The PDK used here is ASAP7 with modified .lib files: the timing, capacitance and power values were changed, while the .lef, .gds and wire RC files are unchanged. All results below are for the modified .lib, and differ from what the original PDK gives.

--- config.mk ---
export PLATFORM = asap7
export DESIGN_NAME = approx_mul_ha_pipe
export DESIGN_NICKNAME = d
export VERILOG_FILES = /design/src/rtl/approx_mul_ha_pipe.sv
export SDC_FILE = /design/constraint.sdc
export NUM_CORES = 1
export LEC_CHECK = 0
export BC_NLDM_LIB_FILES = /design/modified/asap7sc7p5t_AO_RVT_FF_nldm_211120.lib /design/modified/asap7sc7p5t_INVBUF_RVT_FF_nldm_220122.lib /design/modified/asap7sc7p5t_OA_RVT_FF_nldm_211120.lib /design/modified/asap7sc7p5t_SIMPLE_RVT_FF_nldm_211120.lib /design/modified/asap7sc7p5t_SEQ_RVT_FF_nldm_220123.lib
export BUFFER_PORTS_ARGS = -buffer_cell BUFx2_ASAP7_75t_R
export CAP_MARGIN = 20
export CORE_MARGIN = 2
export CORE_UTILIZATION = 32
export CORNER = BC
export DETAILED_ROUTE_END_ITERATION = 8
export PLACE_DENSITY = 0.53
export REMOVE_ABC_BUFFERS = 1
export SLEW_MARGIN = 20
export SYNTH_ARGS = -nofsm -noshare
export SYNTH_HDL_FRONTEND = slang
export SYNTH_SLANG_ARGS = --single-unit
--- constraint.sdc ---
# times in ps, capacitances in fF
create_clock -name clk -period 520 [get_ports clk]
set_clock_uncertainty 5 [all_clocks]
set_input_delay 104 -clock clk [delete_from_list [all_inputs] [get_ports clk]]
set_output_delay 104 -clock clk [all_outputs]
set_load 1 [all_outputs]
--- src/rtl/approx_mul_ha_pipe.sv ---
// Pipelined unsigned WxW approximate multiplier built from half-adder arrays over
// partial-product row pairs; approximation type chosen per transaction.
module approx_mul_ha_cell (
    input  logic       a,
    input  logic       b,
    input  logic       en,
    input  logic [1:0] mode,
    output logic       s,
    output logic       c
);
    always_comb begin
        s = a ^ b;
        c = a & b;
        if (en) begin
            unique case (mode)
                2'd1: begin s = a | b; c = 1'b0; end
                2'd2: begin s = 1'b0;  c = a;    end
                2'd3: begin s = 1'b0;  c = 1'b0; end
                default: ;
            endcase
        end
    end
endmodule

module approx_mul_ha_pipe #(
    parameter int W = 8,
    parameter logic [(W/2)*(W-1)-1:0] APPROX_MASK = 28'h39C
) (
    input  logic           clk,
    input  logic           rst,
    input  logic           in_valid,
    output logic           in_ready,
    input  logic [W-1:0]   x,
    input  logic [W-1:0]   y,
    input  logic [1:0]     mode,
    output logic           out_valid,
    input  logic           out_ready,
    output logic [2*W-1:0] p,
    output logic [1:0]     p_mode
);
    localparam int H  = W / 2;
    localparam int AW = W + 2;

    logic                   live;
    logic [2:1]             vld;
    logic                   s2_adv, s1_adv, accept;
    logic [H-1:0][W-1:1]    cs, cc;
    logic [H-1:0][AW-1:0]   arr_d, arr_q;
    logic [1:0]             mode_q;
    logic [2*W-1:0]         sum;

    assign s2_adv    = !vld[2] | out_ready;
    assign s1_adv    = s2_adv | !vld[1];
    // live holds in_ready low until the first edge after reset release
    assign in_ready  = live & s1_adv;
    assign accept    = in_valid & in_ready;
    assign out_valid = vld[2];

    for (genvar k = 0; k < H; k++) begin : g_pair
        logic [W:0]   t;
        logic [W-2:0] bv;
        for (genvar j = 1; j < W; j++) begin : g_col
            approx_mul_ha_cell u_cell (
                .a    (x[2*k] & y[j]),
                .b    (x[2*k+1] & y[j-1]),
                .en   (APPROX_MASK[k*(W-1)+j-1]),
                .mode (mode),
                .s    (cs[k][j]),
                .c    (cc[k][j])
            );
        end
        assign t        = {cc[k][W-1], cs[k], x[2*k] & y[0]};
        assign bv       = {x[2*k+1] & y[W-1], cc[k][W-2:1]};
        assign arr_d[k] = {1'b0, t} + {1'b0, bv, 2'b00};
    end

    always_comb begin
        sum = '0;
        for (int k = 0; k < H; k++)
            sum = sum + ((2*W)'(arr_q[k]) << (2*k));
    end

    always_ff @(posedge clk or posedge rst) begin
        if (rst) begin
            live   <= 1'b0;
            vld    <= '0;
            arr_q  <= '0;
            mode_q <= '0;
            p      <= '0;
            p_mode <= '0;
        end else begin
            live <= 1'b1;
            if (s1_adv) begin
                vld[1] <= accept;
                if (accept) begin
                    arr_q  <= arr_d;
                    mode_q <= mode;
                end
            end
            if (s2_adv) begin
                vld[2] <= vld[1];
                if (vld[1]) begin
                    p      <= sum;
                    p_mode <= mode_q;
                end
            end
        end
    end
endmodule

--- asap7_excerpts/config.mk ---
# Excerpt of asap7/config.mk
# The design's config.mk overrides what is set with ?=.
export DONT_USE_CELLS          = *x1p*_ASAP7* *xp*_ASAP7*
export DONT_USE_CELLS          += SDF* ICG*
export MIN_ROUTING_LAYER       ?= M2
export MIN_CLK_ROUTING_LAYER   ?= M4
export MAX_ROUTING_LAYER       ?= M7
--- asap7_excerpts/tech.lef ---
# Excerpt of asap7/lef/asap7_tech_1x_201209.lef
LAYER M2
  TYPE ROUTING ;
  DIRECTION HORIZONTAL ;
  WIDTH 0.018 ;
  PITCH 0.045 0.036 ;
END M2
LAYER M3
  TYPE ROUTING ;
  DIRECTION VERTICAL ;
  PITCH 0.036 ;
  WIDTH 0.018 ;
END M3
LAYER M4
  TYPE ROUTING ;
  DIRECTION HORIZONTAL ;
  PITCH 0.048 ;
  WIDTH 0.024 ;
END M4
LAYER M5
  TYPE ROUTING ;
  DIRECTION VERTICAL ;
  PITCH 0.048 ;
  WIDTH 0.024 ;
END M5
LAYER M6
  TYPE ROUTING ;
  DIRECTION HORIZONTAL ;
  PITCH 0.064 ;
  WIDTH 0.032 ;
END M6
LAYER M7
  TYPE ROUTING ;
  DIRECTION VERTICAL ;
  PITCH 0.064 ;
  WIDTH 0.032 ;
  TYPE ROUTING ;
  DIRECTION VERTICAL ;
END M7
# Excerpt of asap7/lef/asap7sc7p5t_28_R_1x_220121a.lef
SITE asap7sc7p5t
  CLASS CORE ;
  SIZE 0.054 BY 0.270 ;
END asap7sc7p5t
--- asap7_excerpts/setRC.tcl ---
# Excerpt of asap7/setRC.tcl
# Resistance in kohm and capacitance in fF, per um of wire. Final timing uses extracted values instead.
set_layer_rc -layer M2 -resistance 4.62311E-02 -capacitance 1.84542E-01
set_layer_rc -layer M3 -resistance 3.63251E-02 -capacitance 1.53955E-01
set_layer_rc -layer M4 -resistance 2.03083E-02 -capacitance 1.89434E-01
set_layer_rc -layer M5 -resistance 1.93005E-02 -capacitance 1.71593E-01
set_layer_rc -layer M6 -resistance 1.18619E-02 -capacitance 1.76146E-01
set_layer_rc -layer M7 -resistance 1.25311E-02 -capacitance 1.47030E-01
set_wire_rc -signal -resistance 3.23151E-02 -capacitance 1.73323E-01
set_wire_rc -clock -resistance 5.13971E-02 -capacitance 1.44549E-01
--- asap7_excerpts/modified/cells.lib ---
/* modified .lib: these are not the original PDK's values */
/* An excerpt, not the whole library; the values are the modified ones that the flow read. It holds,
   for a selection of cell families, the type with the most instances after synthesis of the first
   run. Some cells of the worst setup path after layout of the first run are included. Some of that
   path's arcs have their delay table, with only the index points near the path's slews and loads.
   Further tables are examples, with their first few index points only. All files have the units and
   conditions of the first. Everything else is left out. */
/* /design/modified/asap7sc7p5t_AO_RVT_FF_nldm_211120.lib (modified) */
library (asap7sc7p5t_AO_RVT_FF_nldm_211120) {
  delay_model : table_lookup;
  capacitive_load_unit (1,ff);
  leakage_power_unit : "1pW";
  time_unit : "1ps";
  voltage_unit : "1V";
  nom_voltage : 0.77;
  lu_table_template (delay_template_7x7_x1) {
    variable_1 : input_net_transition;
    variable_2 : total_output_net_capacitance;
  }
  cell (AO21x1_ASAP7_75t_R) {
    area : 0.08748;
    leakage_power () {
      value : 148.447;
    }
    pin (Y) {
      direction : output;
      function : "(A1 * A2) + (B)";
      timing () {
        related_pin : "A2";
        timing_sense : positive_unate;
        timing_type : combinational;
        cell_rise (delay_template_7x7_x1) {
          index_1 ("5, 10, 20, 40");
          index_2 ("0.72, 1.44");
          values ( \
            "14.7447, 17.4465", \
            "16.3899, 19.088", \
            "18.9725, 21.7367", \
            "22.1848, 24.9331" \
          );
        }
      }
    }
    pin (A1) {
      direction : input;
      capacitance : 0.675809;
    }
    pin (A2) {
      direction : input;
      capacitance : 0.691249;
    }
    pin (B) {
      direction : input;
      capacitance : 0.691565;
    }
  }
}
/* /design/modified/asap7sc7p5t_INVBUF_RVT_FF_nldm_220122.lib (modified) */
library (asap7sc7p5t_INVBUF_RVT_FF_nldm_211120) {
  lu_table_template (delay_template_7x7_x1) {
    variable_1 : input_net_transition;
    variable_2 : total_output_net_capacitance;
  }
  cell (BUFx2_ASAP7_75t_R) {
    area : 0.0729;
    leakage_power () {
      value : 85.239;
    }
    pin (Y) {
      direction : output;
      function : "A";
      timing () {
        related_pin : "A";
        timing_sense : positive_unate;
        timing_type : combinational;
        cell_rise (delay_template_7x7_x1) {
          index_1 ("5, 10, 20");
          index_2 ("1.44, 2.88, 5.76");
          values ( \
            "11.678, 13.7827, 17.5147", \
            "13.0813, 15.1805, 18.9148", \
            "15.568, 17.6542, 21.379" \
          );
        }
      }
    }
    pin (A) {
      direction : input;
      capacitance : 0.663598;
    }
  }
  cell (INVx1_ASAP7_75t_R) {
    area : 0.04374;
    leakage_power () {
      value : 55.4475;
    }
    pin (Y) {
      direction : output;
      function : "!A";
      timing () {
        related_pin : "A";
        timing_sense : negative_unate;
        timing_type : combinational;
        cell_rise (delay_template_7x7_x1) {
          index_1 ("10, 20, 40, 80");
          index_2 ("0.72, 1.44, 2.88, 5.76");
          values ( \
            "7.34051, 9.73738, 13.9729, 22.4085", \
            "9.64184, 12.8256, 17.8425, 26.2825", \
            "12.8567, 17.0787, 23.7992, 33.9755", \
            "17.2804, 23.0771, 32.0357, 45.7357" \
          );
        }
      }
    }
    pin (A) {
      direction : input;
      capacitance : 0.929854;
    }
  }
}
/* /design/modified/asap7sc7p5t_OA_RVT_FF_nldm_211120.lib (modified) */
library (asap7sc7p5t_OA_RVT_FF_nldm_211120) {
  lu_table_template (delay_template_7x7_x1) {
    variable_1 : input_net_transition;
    variable_2 : total_output_net_capacitance;
  }
  cell (OA21x2_ASAP7_75t_R) {
    area : 0.10206;
    leakage_power () {
      value : 206.004;
    }
    pin (Y) {
      direction : output;
      function : "(A1 * B) + (A2 * B)";
      timing () {
        related_pin : "A1";
        timing_sense : positive_unate;
        timing_type : combinational;
        cell_fall (delay_template_7x7_x1) {
          index_1 ("10, 20, 40");
          index_2 ("1.44, 2.88, 5.76");
          values ( \
            "14.625, 16.6342, 19.9718", \
            "16.4063, 18.4093, 21.7225", \
            "19.222, 21.29, 24.7078" \
          );
        }
      }
    }
    pin (A1) {
      direction : input;
      capacitance : 0.636908;
    }
    pin (A2) {
      direction : input;
      capacitance : 0.667945;
    }
    pin (B) {
      direction : input;
      capacitance : 0.655411;
    }
  }
}
/* /design/modified/asap7sc7p5t_SIMPLE_RVT_FF_nldm_211120.lib (modified) */
library (asap7sc7p5t_SIMPLE_RVT_FF_nldm_250407) {
  lu_table_template (delay_template_7x7) {
    variable_1 : input_net_transition;
    variable_2 : total_output_net_capacitance;
  }
  power_lut_template (power_template_7x7) {
    variable_1 : input_transition_time;
    variable_2 : total_output_net_capacitance;
  }
  cell (AND2x2_ASAP7_75t_R) {
    area : 0.08748;
    cell_leakage_power : 159.018;
    leakage_power () {
      value : 159.018;
    }
    pin (Y) {
      direction : output;
      function : "(A * B)";
    }
    pin (A) {
      direction : input;
      capacitance : 0.650356;
    }
    pin (B) {
      direction : input;
      capacitance : 0.663563;
    }
  }
  cell (AND3x1_ASAP7_75t_R) {
    area : 0.08748;
    pin (Y) {
      direction : output;
      function : "(A * B * C)";
      timing () {
        related_pin : "B";
        timing_sense : positive_unate;
        timing_type : combinational;
        cell_fall (delay_template_7x7) {
          index_1 ("10, 20");
          index_2 ("1.44, 2.88");
          values ( \
            "13.9898, 17.3966", \
            "16.6257, 20.0737" \
          );
        }
      }
    }
    pin (A) {
      direction : input;
      capacitance : 0.75132;
    }
    pin (B) {
      direction : input;
      capacitance : 0.704314;
    }
    pin (C) {
      direction : input;
      capacitance : 0.74223;
    }
  }
  cell (FAx1_ASAP7_75t_R) {
    area : 0.20412;
    cell_leakage_power : 127.978;
    leakage_power () {
      value : 127.978;
    }
    pin (CON) {
      direction : output;
      function : "(!A * !B) + (!A * !CI) + (!B * !CI)";
      internal_power () {
        related_pin : "CI";
        rise_power (power_template_7x7) {
          index_1 ("5, 10, 20");
          index_2 ("0.72, 1.44, 2.88");
          values ( \
            "0.462313, 0.465497, 0.467842", \
            "0.455509, 0.460502, 0.464815", \
            "0.444804, 0.452086, 0.459151" \
          );
        }
      }
    }
    pin (SN) {
      direction : output;
      function : "(A * B * !CI) + (A * !B * CI) + (!A * B * CI) + (!A * !B * !CI)";
      timing () {
        related_pin : "CI";
        timing_sense : non_unate;
        timing_type : combinational;
        cell_fall (delay_template_7x7) {
          index_1 ("10, 20");
          index_2 ("5.76, 11.52");
          values ( \
            "92.5024, 165.2", \
            "95.6837, 168.405" \
          );
        }
      }
    }
    pin (A) {
      direction : input;
      capacitance : 1.98198;
    }
    pin (B) {
      direction : input;
      capacitance : 2.17472;
    }
    pin (CI) {
      direction : input;
      capacitance : 1.60175;
    }
  }
  cell (NAND2x1_ASAP7_75t_R) {
    area : 0.08748;
    cell_leakage_power : 68.6414;
    leakage_power () {
      value : 68.6414;
    }
    pin (Y) {
      direction : output;
      function : "(!A) + (!B)";
      timing () {
        related_pin : "A";
        timing_sense : negative_unate;
        timing_type : combinational;
        cell_rise (delay_template_7x7) {
          index_1 ("5, 10, 20");
          index_2 ("0.72, 1.44, 2.88");
          values ( \
            "9.07328, 11.4159, 15.9697", \
            "10.991, 13.3476, 17.9324", \
            "14.3843, 17.1884, 21.9539" \
          );
        }
      }
    }
    pin (A) {
      direction : input;
      capacitance : 1.39188;
    }
    pin (B) {
      direction : input;
      capacitance : 1.39391;
    }
  }
  cell (NOR2x1_ASAP7_75t_R) {
    area : 0.08748;
    cell_leakage_power : 60.5522;
    leakage_power () {
      value : 60.5522;
    }
    pin (Y) {
      direction : output;
      function : "(!A * !B)";
      timing () {
        related_pin : "A";
        timing_sense : negative_unate;
        timing_type : combinational;
        cell_rise (delay_template_7x7) {
          index_1 ("5, 10");
          index_2 ("0.72, 1.44");
          values ( \
            "6.6585, 8.51233", \
            "7.85451, 9.76751" \
          );
        }
      }
    }
    pin (A) {
      direction : input;
      capacitance : 1.37269;
    }
    pin (B) {
      direction : input;
      capacitance : 1.39128;
    }
  }
  cell (OR3x1_ASAP7_75t_R) {
    area : 0.08748;
    cell_leakage_power : 131.052;
    leakage_power () {
      value : 131.052;
    }
    pin (Y) {
      direction : output;
      function : "(A) + (B) + (C)";
    }
    pin (A) {
      direction : input;
      capacitance : 0.640621;
    }
    pin (B) {
      direction : input;
      capacitance : 0.600923;
    }
    pin (C) {
      direction : input;
      capacitance : 0.633343;
    }
  }
  cell (OR4x1_ASAP7_75t_R) {
    area : 0.10206;
    pin (Y) {
      direction : output;
      function : "(A) + (B) + (C) + (D)";
      timing () {
        related_pin : "C";
        timing_sense : positive_unate;
        timing_type : combinational;
        cell_fall (delay_template_7x7) {
          index_1 ("10, 20");
          index_2 ("0.72, 1.44");
          values ( \
            "27.1996, 30.2122", \
            "29.055, 32.0637" \
          );
        }
      }
    }
    pin (A) {
      direction : input;
      capacitance : 0.643791;
    }
    pin (B) {
      direction : input;
      capacitance : 0.601372;
    }
    pin (C) {
      direction : input;
      capacitance : 0.600087;
    }
    pin (D) {
      direction : input;
      capacitance : 0.617834;
    }
  }
  cell (TIEHIx1_ASAP7_75t_R) {
    area : 0.04374;
    cell_leakage_power : 1.59132;
    leakage_power () {
      value : 1.59132;
    }
    pin (H) {
      direction : output;
      function : "1";
    }
  }
  cell (XNOR2x1_ASAP7_75t_R) {
    area : 0.17496;
    pin (Y) {
      direction : output;
      function : "(A * B) + (!A * !B)";
      timing () {
        related_pin : "B";
        timing_sense : non_unate;
        timing_type : combinational;
        cell_rise (delay_template_7x7) {
          index_1 ("5, 10, 20");
          index_2 ("0.72, 1.44");
          values ( \
            "6.5908, 8.29833", \
            "7.65379, 9.35088", \
            "9.22478, 11.2058" \
          );
        }
      }
    }
    pin (A) {
      direction : input;
      capacitance : 2.08471;
    }
    pin (B) {
      direction : input;
      capacitance : 2.10706;
    }
  }
  cell (XNOR2x2_ASAP7_75t_R) {
    area : 0.16038;
    cell_leakage_power : 219.198;
    leakage_power () {
      value : 219.198;
    }
    pin (Y) {
      direction : output;
      function : "(A * B) + (!A * !B)";
      internal_power () {
        related_pin : "B";
        rise_power (power_template_7x7) {
          index_1 ("5, 10");
          index_2 ("1.44, 2.88, 5.76");
          values ( \
            "1.2172, 1.23641, 1.25271", \
            "1.20557, 1.22363, 1.24093" \
          );
        }
      }
    }
    pin (A) {
      direction : input;
      capacitance : 1.34198;
    }
    pin (B) {
      direction : input;
      capacitance : 1.25778;
    }
  }
}
/* /design/modified/asap7sc7p5t_SEQ_RVT_FF_nldm_220123.lib (modified) */
library (asap7sc7p5t_SEQ_RVT_FF_nldm_220123) {
  lu_table_template (delay_template_7x7) {
    variable_1 : input_net_transition;
    variable_2 : total_output_net_capacitance;
  }
  power_lut_template (passive_power_template_7x1) {
    variable_1 : input_transition_time;
  }
  cell (DFFASRHQNx1_ASAP7_75t_R) {
    area : 0.37908;
    leakage_power () {
      value : 253.592;
    }
    pin (QN) {
      direction : output;
      function : "IQN";
      timing () {
        related_pin : "CLK";
        timing_sense : non_unate;
        timing_type : rising_edge;
        cell_fall (delay_template_7x7) {
          index_1 ("5, 10, 20");
          index_2 ("0.72, 1.44");
          values ( \
            "42.366, 46.9112", \
            "44.1433, 48.6944", \
            "47.3939, 51.9377" \
          );
        }
      }
    }
    pin (CLK) {
      direction : input;
      capacitance : 0.538373;
      internal_power () {
        when : "(!D * !RESETN * !SETN * !QN)";
        rise_power (passive_power_template_7x1) {
          index_1 ("5, 10, 20");
          values ( \
            "0.250875, 0.247245, 0.243729" \
          );
        }
      }
    }
    pin (D) {
      direction : input;
      capacitance : 0.667069;
    }
    pin (RESETN) {
      direction : input;
      capacitance : 0.859113;
    }
    pin (SETN) {
      direction : input;
      capacitance : 1.24597;
    }
    ff (IQN,IQNN) {
      clear : "!SETN";
      clocked_on : "CLK";
      next_state : "!D";
      preset : "!RESETN";
    }
  }
}
Results with the modified .lib:
# == Yosys cells after proc, flatten, opt, wreduce, memory -nomap -nowiden ==
# Index checks and enable logic that the tools add are counted.
# word_totals
register_bits,63
latchBits,0
ramBits,0
rom_bits,0
out_inout_bits,20
mem_count,0
# classes
n_addsub,7
n_mul,0
div,0
order_cmp,0
eq_ne,3
shift,0
n_mux,12
bitwise_logic,130
reduce_logical,6
# op_table
cell,n
$and 1x1->1,94
$add 9x9->10,4
$xor 1x1->1,28
$pmux 1 s2,12
$add 15x16->16,1
$add 13x14->15,1
$add 10x12->13,1
$or 1x1->1,8
$eq 2x2->1 const B,2
$reduce_and 2->1,2
$reduce_or 2->1,2
$eq 2x1->1 const B,1
$logic_not 1->1,2

# == Depth between registers and ports, before layout ==
# Gate-level depths: netlist of the first run.
# logic_depth
ltp_word,6
depth_mapped,15
ltp_nobuf,15

# == Hierarchy ==
# Synthesis of the first run repeated with hierarchy kept, for this count alone.
# hier_totals
cells_unflattened,656
area_unflattened_um2,86.284
# by_module_without_submodules
mod,n_inst,cells_each,area_each_um2
approx_mul_ha_pipe,1,488,66.281
approx_mul_ha_cell,28,6,0.714

# == Worst setup path before layout of the first run ==
# Ideal clock, no wire load.
# synth_path
kind,input to register
startpoint,in y[1]
endpoint,reg arr_q[38] (netlist bit)
setup_ps,16.9
arrival_ps,398.9
required_time_ps,498.1
slack_ps,99.2
cell_stages,14
path_cell_list,BUFx2 BUFx2 AND4x1 FAx1 INVx1 AND2x2 AND4x1 AO21x1 FAx1 INVx1 FAx1 FAx1 XOR2x2 OA21x2
# synth_via
elab_chain_len,3
word_cells_on_any_way,7
classes_between,1 x add/sub; 6 x bitwise
# synth_rtl
element,line,rtl
"start, declared",34,"input logic [W-1:0] y,"
$and 1x1->1 (on tied branches),"64, 65",
$xor 1x1->1 / $and 1x1->1 (equally long branches),"12, 13",
$add 9x9->10 (*),74,"assign arr_d[k] = {1'b0, t} + {1'b0, bv, 2'b00};"
"end signal, assigned",96,arr_q <= arr_d;
"end, declared",48,"logic [H-1:0][AW-1:0] arr_d, arr_q;"
# Mark *: on every way between the ends. The rest lies on a longest branch, timed or not.
# A chain may end at the register's enable or synchronous reset.

# == Worst setup path in the final report of the first run ==
# layout_path
startpoint,reg arr_q[14] (netlist bit)
endpoint,reg p[14]
# layout_via
elab_chain_len,3
# layout_rtl
element,line,rtl
$add 10x12->13,80,sum = sum + ((2*W)'(arr_q[k]) << (2*k));
$add 13x14->15,80,
$add 15x16->16,80,
"end signal, assigned",103,p <= sum;
"end, declared",38,"output logic [2*W-1:0] p,"
# Every way passes these cells.

# == The excerpt's cells in the synthesized netlist of the first run ==
# synth_cells_by_type
cell_type,n,area_um2
INVx1,82,3.587
DFFASRHQNx1,63,23.882
AND2x2,52,4.549
NAND2x1,47,4.112
OA21x2,43,4.389
XNOR2x2,35,5.613
BUFx2,34,2.479
FAx1,31,6.328
AO21x1,27,2.362
AND3x1,24,2.100
OR3x1,14,1.225
NOR2x1,12,1.050
OR4x1,2,0.204
XNOR2x1,1,0.175
TIEHIx1,1,0.044
other types (24),104,13.428
total,572,75.524

# == Cell delays on the worst setup path of the routed design of the first run ==
# Loads are pin plus wire capacitance. Wire resistance can move a delay away from a plain table lookup.
# layout_launch
kind,register to register
launch_clk_at_ps,43.0
# layout_arcs
cell_type,arc,edges,input_wire_delay_ps,input_transition_ps,load_fF,cell_delay_ps,out_arrival_ps
DFFASRHQNx1,CLK to QN,rise to fall,0.0,16.3,0.95,47.6,90.6
INVx1,A to Y,fall to rise,0.0,18.1,3.03,17.4,108.1
FAx1,B to SN,rise to fall,0.2,24.5,1.05,36.5,144.8
INVx1,A to Y,fall to rise,0.1,25.8,1.66,14.8,159.6
FAx1,CI to SN,rise to fall,0.2,18.4,6.28,100.3,260.1
AND2x2,A to Y,fall to fall,0.4,128.0,1.18,37.3,297.8
OA31x2,A2 to Y,fall to fall,0.1,10.0,2.75,16.3,314.2
OR4x1,C to Y,fall to fall,0.3,10.8,0.80,27.6,342.2
AND3x1,B to Y,fall to fall,0.1,10.7,2.18,15.8,358.1
OA21x2,A1 to Y,fall to fall,0.2,13.0,2.19,16.1,374.4
XNOR2x1,B to Y,fall to rise,0.2,8.3,0.87,7.6,382.2
AO21x1,A2 to Y,rise to rise,0.1,12.8,0.71,17.0,399.3
# layout_path_end
arrival_ps,399.4
required_time_ps,543.1
slack_ps,143.7

Results with the modified .lib:
==> results.py, run 1 <==
metrics = {
    "run_status": {
        "status": "finished clean",
    },
    "floorplanning": {
        "row_count": 56,
        "start_util_pct": 32.7,
        "io_pins": 42,
        "core_area_um2": 231,
        "die_h_um": 19.4,
        "die_w_um": 19.4,
        "fp.dieArea_um2": 375,
    },
    "logic_synthesis": {
        "synthDominantCellAreaShare_pct": 31.6,
        "synth-seq-area-share_pct": 31.6,
        "ys.flop_type": "DFFASRHQNx1",
        "yosysTopAreaCell": "DFFASRHQNx1",
        "async_flop_share_pct": 100,
        "postSynthAreaPerCell_um2": 0.132,
        "syn-cell-area_um2": 75.5,
        "syn_inst": 572,
        "ys_types": 39,
        "synth-seq-cells": 63,
        "synth_area_leaders": "DFFASRHQNx1, FAx1, XNOR2x2, AND2x2, OA21x2",
        "ys_warn_count": 1,
    },
    "clocking": {
        "clk_path_buf_depth": 2,
        "cts_num_sinks": 63,
        "clk_latency_ps": 44,
        "ctsHoldBuffers": 0,
        "cts_root_buf": "BUFx4",
        "cts_buffers": 9,
        "htreeDepth": 3,
        "cts_setup_buffers": 0,
        "cts_tree": "built",
        "postCtsResizedCells": 0,
        "clkTransAtPathRegs_ps": 16,
    },
    "drt": {
        "drtAntennaViolNets": 0,
        "drtIter0Drc": 113,
        "top_layer": "M5",
        "routed_wl_mm": 1.40,
        "wl_m3_um": 684,
        "drt-m2-wl_um": 617,
        "viasPerCell": 6.26,
        "wl_per_cell_um": 1.81,
        "m4_length_um": 61,
        "vias": 4845,
        "drc": 0,
        "first_pass_iters": 2,
    },
    "placement": {
        "gp_congestion": 0.543,
        "dp_hpwl_mm": 1.08,
        "port_buffers": 41,
    },
    "layout": {
        "layout_commonest_cell": "INVx1",
        "fin_nets": 710,
        "drive_gt1_share_pct": 36.9,
        "syn2layout_area_growth_pct": 13.2,
        "fillers": 1186,
        "final_cell_mix": "INVx1, TIEHIx1, DFFASRHQNx1",
        "n_antenna_cell": 0,
    },
    "global_route": {
        "grt_pass1_vias": 4575,
        "track_usage_pct": 4.70,
        "overflow": 0,
        "grt_pass1_wl_mm": 2.29,
        "grt_max_degree": 64,
    },
    "sta": {
        "hold_viol_final": 0,
        "slew_headroom_pct": 58.2,
        "period_minus_slack_ps": 376,
        "fin_crit_sh_pct": 72.4,
        "timing.fmax_mhz": 2660,
        "finalSetupViolations": 0,
        "grt_setup_unrepaired": "no",
        "tns_ps": 0,
        "drv_slew": 0,
        "tightest_slew_ps": 134,
    },
    "worst_setup_path": {
        "r2r_slack_ps": 144,
        "cp-startpoint": "arr_q[14]",
        "cp-end-kind": "flop",
        "cp_data_arrival_time_ps": 399,
        "reg2reg_from": "arr_q[14]",
        "worst_r2r_endpoint": "p[14]",
        "crit_path_start_kind": "flop",
        "critical_path_class": "flop to flop",
        "crit_end": "p[14]",
        "crit_required_ps": 543,
        "worstPathMaxFanout": 5,
        "reg2reg_depth": 11,
    },
    "job": {
        "drv_cap": 0,
    },
    "power": {
        "power_density_mw_per_mm2": 12100,
        "p_leak_nw": 69.8,
        "fin_total_pwr_mw": 1.03,
        "peakVddDrop_mv": 3.54,
    },
    "hold_path": {
        "min_path_type": "flop to flop",
    },
}
==> worst max-delay path, stage by stage (launching register included) <==
cell and delay [ps]:
DFFASRHQNx1 48, INVx1 17, FAx1 36, INVx1 15, FAx1 100, AND2x2 37
OA31x2 16, OR4x1 28, AND3x1 16, OA21x2 16, XNOR2x1 8, AO21x1 17
==> through the flow <==
stage | hold slack [ps] | util [%] | setup WS (ps) | cells | instance area (um^2)
final | 45.7 | 37.0 | 144 | 774 | 85.5
after global routing | 47.4 | 37.0 | 131 | 774 | 85.5
after CTS | 45.6 | 36.7 | 140 | 772 | 84.9
after detailed placement | 45.5 | 35.6 | 98.6 | 756 | 82.3
after global placement | 45.2 | 35.6 | 102 | 756 | 82.3
after floorplan | 43.5 | - | 136 | 601 | 75.8
==> sequential cells by signal, indices dropped and copies added, names as in the netlist <==
register / flops
mode_q: 2
p_mode: 2
p: 16
vld: 2
arr_q: 40
live: 1
==> worst min path at each step <==
stage	from	to	slack [ps]	cells after the start
final	arr_q[11]	arr_q[11]	46	1
after global routing	arr_q[11]	arr_q[11]	47	1
after CTS	arr_q[11]	arr_q[11]	46	1
after detailed placement	arr_q[11]	arr_q[11]	45	1
after global placement	vld[2]	vld[2]	45	1
after floorplan	arr_q[11]	arr_q[11]	43	1
==> cells in the mapped netlist (6+ instances only) <==
cell type / instances
AND2x2: 52
AND3x1: 24
AND4x1: 15
AO21x1: 27
AOI21x1: 11
BUFx2: 34
DFFASRHQNx1: 63
FAx1: 31
INVx1: 82
MAJx2: 7
NAND2x1: 47
NOR2x1: 12
OA211x2: 7
OA21x2: 43
OAI21x1: 6
OR2x2: 11
OR3x1: 14
XNOR2x2: 35
XOR2x2: 18
==> report_power, final <==
part / internal [mW] / switching, mW / total (mW)
sequential: 0.167 / 0.0325 / 0.200
combinational: 0.335 / 0.310 / 0.645
clock: 0.107 / 0.0802 / 0.187
==> cell type report <==
| class | count | area, um^2 | share of cell area [%] |
|---|---|---|---|
| multi-input cells | 392 | 45.5 | 53.3 |
| tie cells | 64 | 2.80 | 3.27 |
| clock buffers | 13 | 2.41 | 2.81 |
| inverters | 82 | 3.60 | 4.21 |
| clock inverters | 3 | 0.190 | 0.222 |
| flip-flops and latches | 63 | 23.9 | 27.9 |
| repair buffers | 45 | 3.81 | 4.45 |
| well taps | 112 | 3.27 | 3.82 |
==> cells by family (layout without fill, tap and decap cells) <==
group,Yosys count,count (layout),share of synthesized area (%)
DFF,63,63,31.6
other,1,64,0.0579
AOI/OAI and AO/OA,111,111,16.0
adders and majority gates,38,38,9.59
xor gates and xnor gates,55,55,11.7
buffers and inverters,116,143,8.03
and+or+nand+nor,188,188,22.9
==> layer usage <==
metal | vias to the layer above | track usage (%)
M7 | - | 0
M4 | 32 | 0.925
M5 | 0 | 1.41
M1 | 1871 | -
M2 | 2768 | 11.2
M6 | 0 | 0
M3 | 174 | 9.34
(Power assumes the default switching activity.)
==> run 2, diff against run 1 <==
--- a/config.mk
+++ b/config.mk
@@ -5,6 +5,7 @@
 export SDC_FILE = /design/constraint.sdc
 export NUM_CORES = 1
 export LEC_CHECK = 0
+export ABC_AREA = 1
 export BC_NLDM_LIB_FILES = /design/modified/asap7sc7p5t_AO_RVT_FF_nldm_211120.lib /design/modified/asap7sc7p5t_INVBUF_RVT_FF_nldm_220122.lib /design/modified/asap7sc7p5t_OA_RVT_FF_nldm_211120.lib /design/modified/asap7sc7p5t_SIMPLE_RVT_FF_nldm_211120.lib /design/modified/asap7sc7p5t_SEQ_RVT_FF_nldm_220123.lib
 export BUFFER_PORTS_ARGS = -buffer_cell BUFx2_ASAP7_75t_R
 export CAP_MARGIN = 20
==> constraint.sdc (replaced) <==
# times in ps, capacitances in fF
create_clock -name clk -period 375 [get_ports clk]
set_clock_uncertainty 5 [all_clocks]
set_input_delay 75 -clock clk [delete_from_list [all_inputs] [get_ports clk]]
set_output_delay 75 -clock clk [all_outputs]
set_load 1 [all_outputs]
Results with the modified .lib:
==> run 2 against run 1 <==
Against the previous run:
- fmax grew 11%
- worst hold slack lost 5.6 ps
- total power grew 11%
- synthesized area shrank 2.2%
- highest routed layer unchanged
- critical endpoint is now p[11]
- sequential power grew 28%
- combinational power grew 6.7%
- largest power group unchanged
==> results.py, run 2 <==
metrics = {
    "power": {
        "switching_share_pct": 45.3,
        "p_sw_mw": 0.520,
        "power_density_mw_per_mm2": 13600,
        "p_int_mw": 0.628,
        "clkPwrFrac_pct": 17.6,
        "p_leak_nw": 65.8,
        "peakVddDrop_mv": 3.39,
        "p_comb_share_pct": 60.0,
        "pwr-share-seq_pct": 22.4,
    },
    "drt": {
        "drc": 0,
        "first_pass_iters": 3,
        "drtIter0Drc": 89,
        "viasPerCell": 5.94,
        "wl_per_cell_um": 1.72,
        "drtAntennaViolNets": 0,
        "routed_wl_mm": 1.38,
        "vias": 4765,
    },
    "layout": {
        "syn2layout_area_growth_pct": 14.2,
        "n_antenna_cell": 0,
        "multi_input_area_um2": 43.2,
        "largest_reg_flops": 40,
        "fillers": 1178,
        "fin_util_pct": 37.5,
        "top_register": "arr_q",
        "drive_gt1_share_pct": 30.6,
        "fin_nets": 740,
        "ff_latch_area_um2": 23.9,
        "layout_commonest_cell": "INVx1",
        "reg_top3": "arr_q x40, p x16",
        "final_cell_mix": "INVx1, AO21x1, TIEHIx1",
        "final_cells": 802,
    },
    "sta": {
        "grt_setup_unrepaired": "no",
        "fin_crit_sh_pct": 90.5,
        "hold_ws_ps": 40.1,
        "finalSetupViolations": 0,
        "slew_headroom_pct": 46.3,
        "fin_ws_ps": 35.7,
        "tns_ps": 0,
        "timing.fmax_mhz": 2950,
        "period_minus_slack_ps": 339,
        "drv_slew": 0,
        "hold_viol_final": 0,
        "tightest_slew_ps": 172,
    },
    "global_route": {
        "overflow": 0,
        "track_usage_pct": 4.76,
        "grt_max_degree": 42,
        "grt_pass1_vias": 4579,
        "grt_pass1_wl_mm": 2.28,
    },
    "worst_setup_path": {
        "cp-startpoint": "arr_q[17]",
        "crit_required_ps": 398,
        "critical_path_class": "flop to flop",
        "cp_data_arrival_time_ps": 362,
        "crit_path_start_kind": "flop",
        "cp-end-kind": "flop",
        "reg2reg_from": "arr_q[17]",
        "worstPathMaxFanout": 3,
        "r2r_slack_ps": 36,
    },
    "logic_synthesis": {
        "ys_warn_count": 1,
        "yosysMostFrequentCell": "INVx1",
        "synth-seq-cells": 63,
        "synthDominantCellAreaShare_pct": 32.3,
        "ys_types": 32,
        "synth_area_leaders": "DFFASRHQNx1, AO21x1, FAx1, AND2x2, XOR2x2",
        "syn_inst": 582,
        "async_flop_share_pct": 100,
        "yosysTopAreaCell": "DFFASRHQNx1",
        "syn-cell-area_um2": 73.8,
        "postSynthAreaPerCell_um2": 0.127,
        "synth-seq-area-share_pct": 32.3,
        "ys.flop_type": "DFFASRHQNx1",
        "yosys-top-cells-count": "INVx1, AO21x1, DFFASRHQNx1, AND2x2, NOR2x1",
    },
    "hold_path": {
        "min_from": "arr_q[12]",
        "min_path_type": "flop to flop",
    },
    "clocking": {
        "htreeDepth": 3,
        "clkTransAtPathRegs_ps": 15,
        "cts_root_buf": "BUFx4",
        "cts_num_sinks": 63,
        "ctsHoldBuffers": 0,
        "cts_tree": "built",
        "clk_latency_ps": 44,
        "clk_path_buf_depth": 2,
        "cts_buffers": 9,
    },
    "placement": {
        "dp_hpwl_mm": 1.12,
        "place_inst": 785,
        "port_buffers": 41,
        "gp_congestion": 0.555,
        "dpl_worst_slack_ps": 4.55,
    },
    "floorplanning": {
        "core_area_um2": 225,
        "die_h_um": 19.2,
        "start_util_pct": 32.9,
        "io_pins": 42,
        "die_w_um": 19.2,
        "fp.dieArea_um2": 368,
        "row_count": 55,
    },
    "run_status": {
        "status": "finished clean",
    },
    "job": {
        "drv_cap": 0,
    },
}
[run 2: changes by cell type in the layout (fill, tap and decap cells not counted), sizes merged, moves of 19 or more]
cell,previous run,this run
NOR2,13,52
INV,85,104
AO21,28,73
XNOR2,36,14
OAI21,6,25
OA21,43,18
[run 2: kinds of logic after synthesis]
group                      count (synthesis)  share of synthesized area (%)
AOI/OAI and AO/OA                        134                           18.2
buffers and inverters                    130                           9.12
xor gates and xnor gates                  46                           10.1
adders and majority gates                 33                           8.92
DFF                                       63                           32.3
other                                      1                         0.0592
and+or+nand+nor                          175                           21.2
[run 2: worst paths after layout]
path / cells past startpoint / to
setup / recovery: 11 / p[11]
hold / removal: 1 / arr_q[12]
setup reg to reg: 11 / p[11]
hold reg to reg: 1 / arr_q[12]
max in group asynchronous: 3 / mode_q[0]
min in group asynchronous: 2 / p[4]
[run 2: cell type report]
class | count | share of cell area (%)
Clock inverter | 1 | 0.0865
Clock buffer | 15 | 2.18
Tie cell | 64 | 3.32
Inverter | 103 | 5.53
Sequential cell | 63 | 28.3
Timing Repair Buffer | 58 | 5.52
Tap cell | 110 | 3.80
Multi-Input combinational cell | 388 | 51.2
[run 2: critical path, stage by stage, from the launching register on]
cell         delay, ps
DFFASRHQNx1         59
FAx1                61
INVx1               16
FAx1                54
INVx1               16
OR2x2               23
NAND2x1             16
NAND2x1             12
NAND2x1             16
OAI21x1             14
XNOR2x2             20
OA21x2              12
[run 2: repair_timing]
item	4_1_cts	5_1_grt
gates resized for setup	0	0
endpoints found under the hold margin	0	0
setup buffers	0	1
setup endpoints to repair	0	1
[run 2: stage by stage]
stage / total power, mW / cell area [um^2]
final: 1.15 / 84.3
after global routing: 1.20 / 84.3
after CTS: 1.16 / 84.2
after detailed placement: 0.956 / 82.3
after global placement: 0.951 / 82.3
after floorplan: 0.862 / 74.5
[run 2: per-layer routing]
metal / global-route usage [%] / vias to the layer above / wire length (um)
M7: 0 / - / 0
M6: 0 / 0 / 0
M5: 1.88 / 0 / 51
M4: 1.13 / 31 / 79
M3: 9.08 / 156 / 647
M2: 11.2 / 2712 / 598
M1: - / 1866 / -
[run 2: power by group through the flow]
| stage | sequential, mW | clock (mW) | combinational (mW) |
|---|---|---|---|
| after global placement | 0.262 | 0 | 0.689 |
| final | 0.257 | 0.202 | 0.688 |
| after CTS | 0.258 | 0.206 | 0.695 |
| after detailed placement | 0.262 | 0 | 0.694 |
| after floorplan | 0.258 | 0 | 0.603 |
| after global routing | 0.261 | 0.213 | 0.727 |
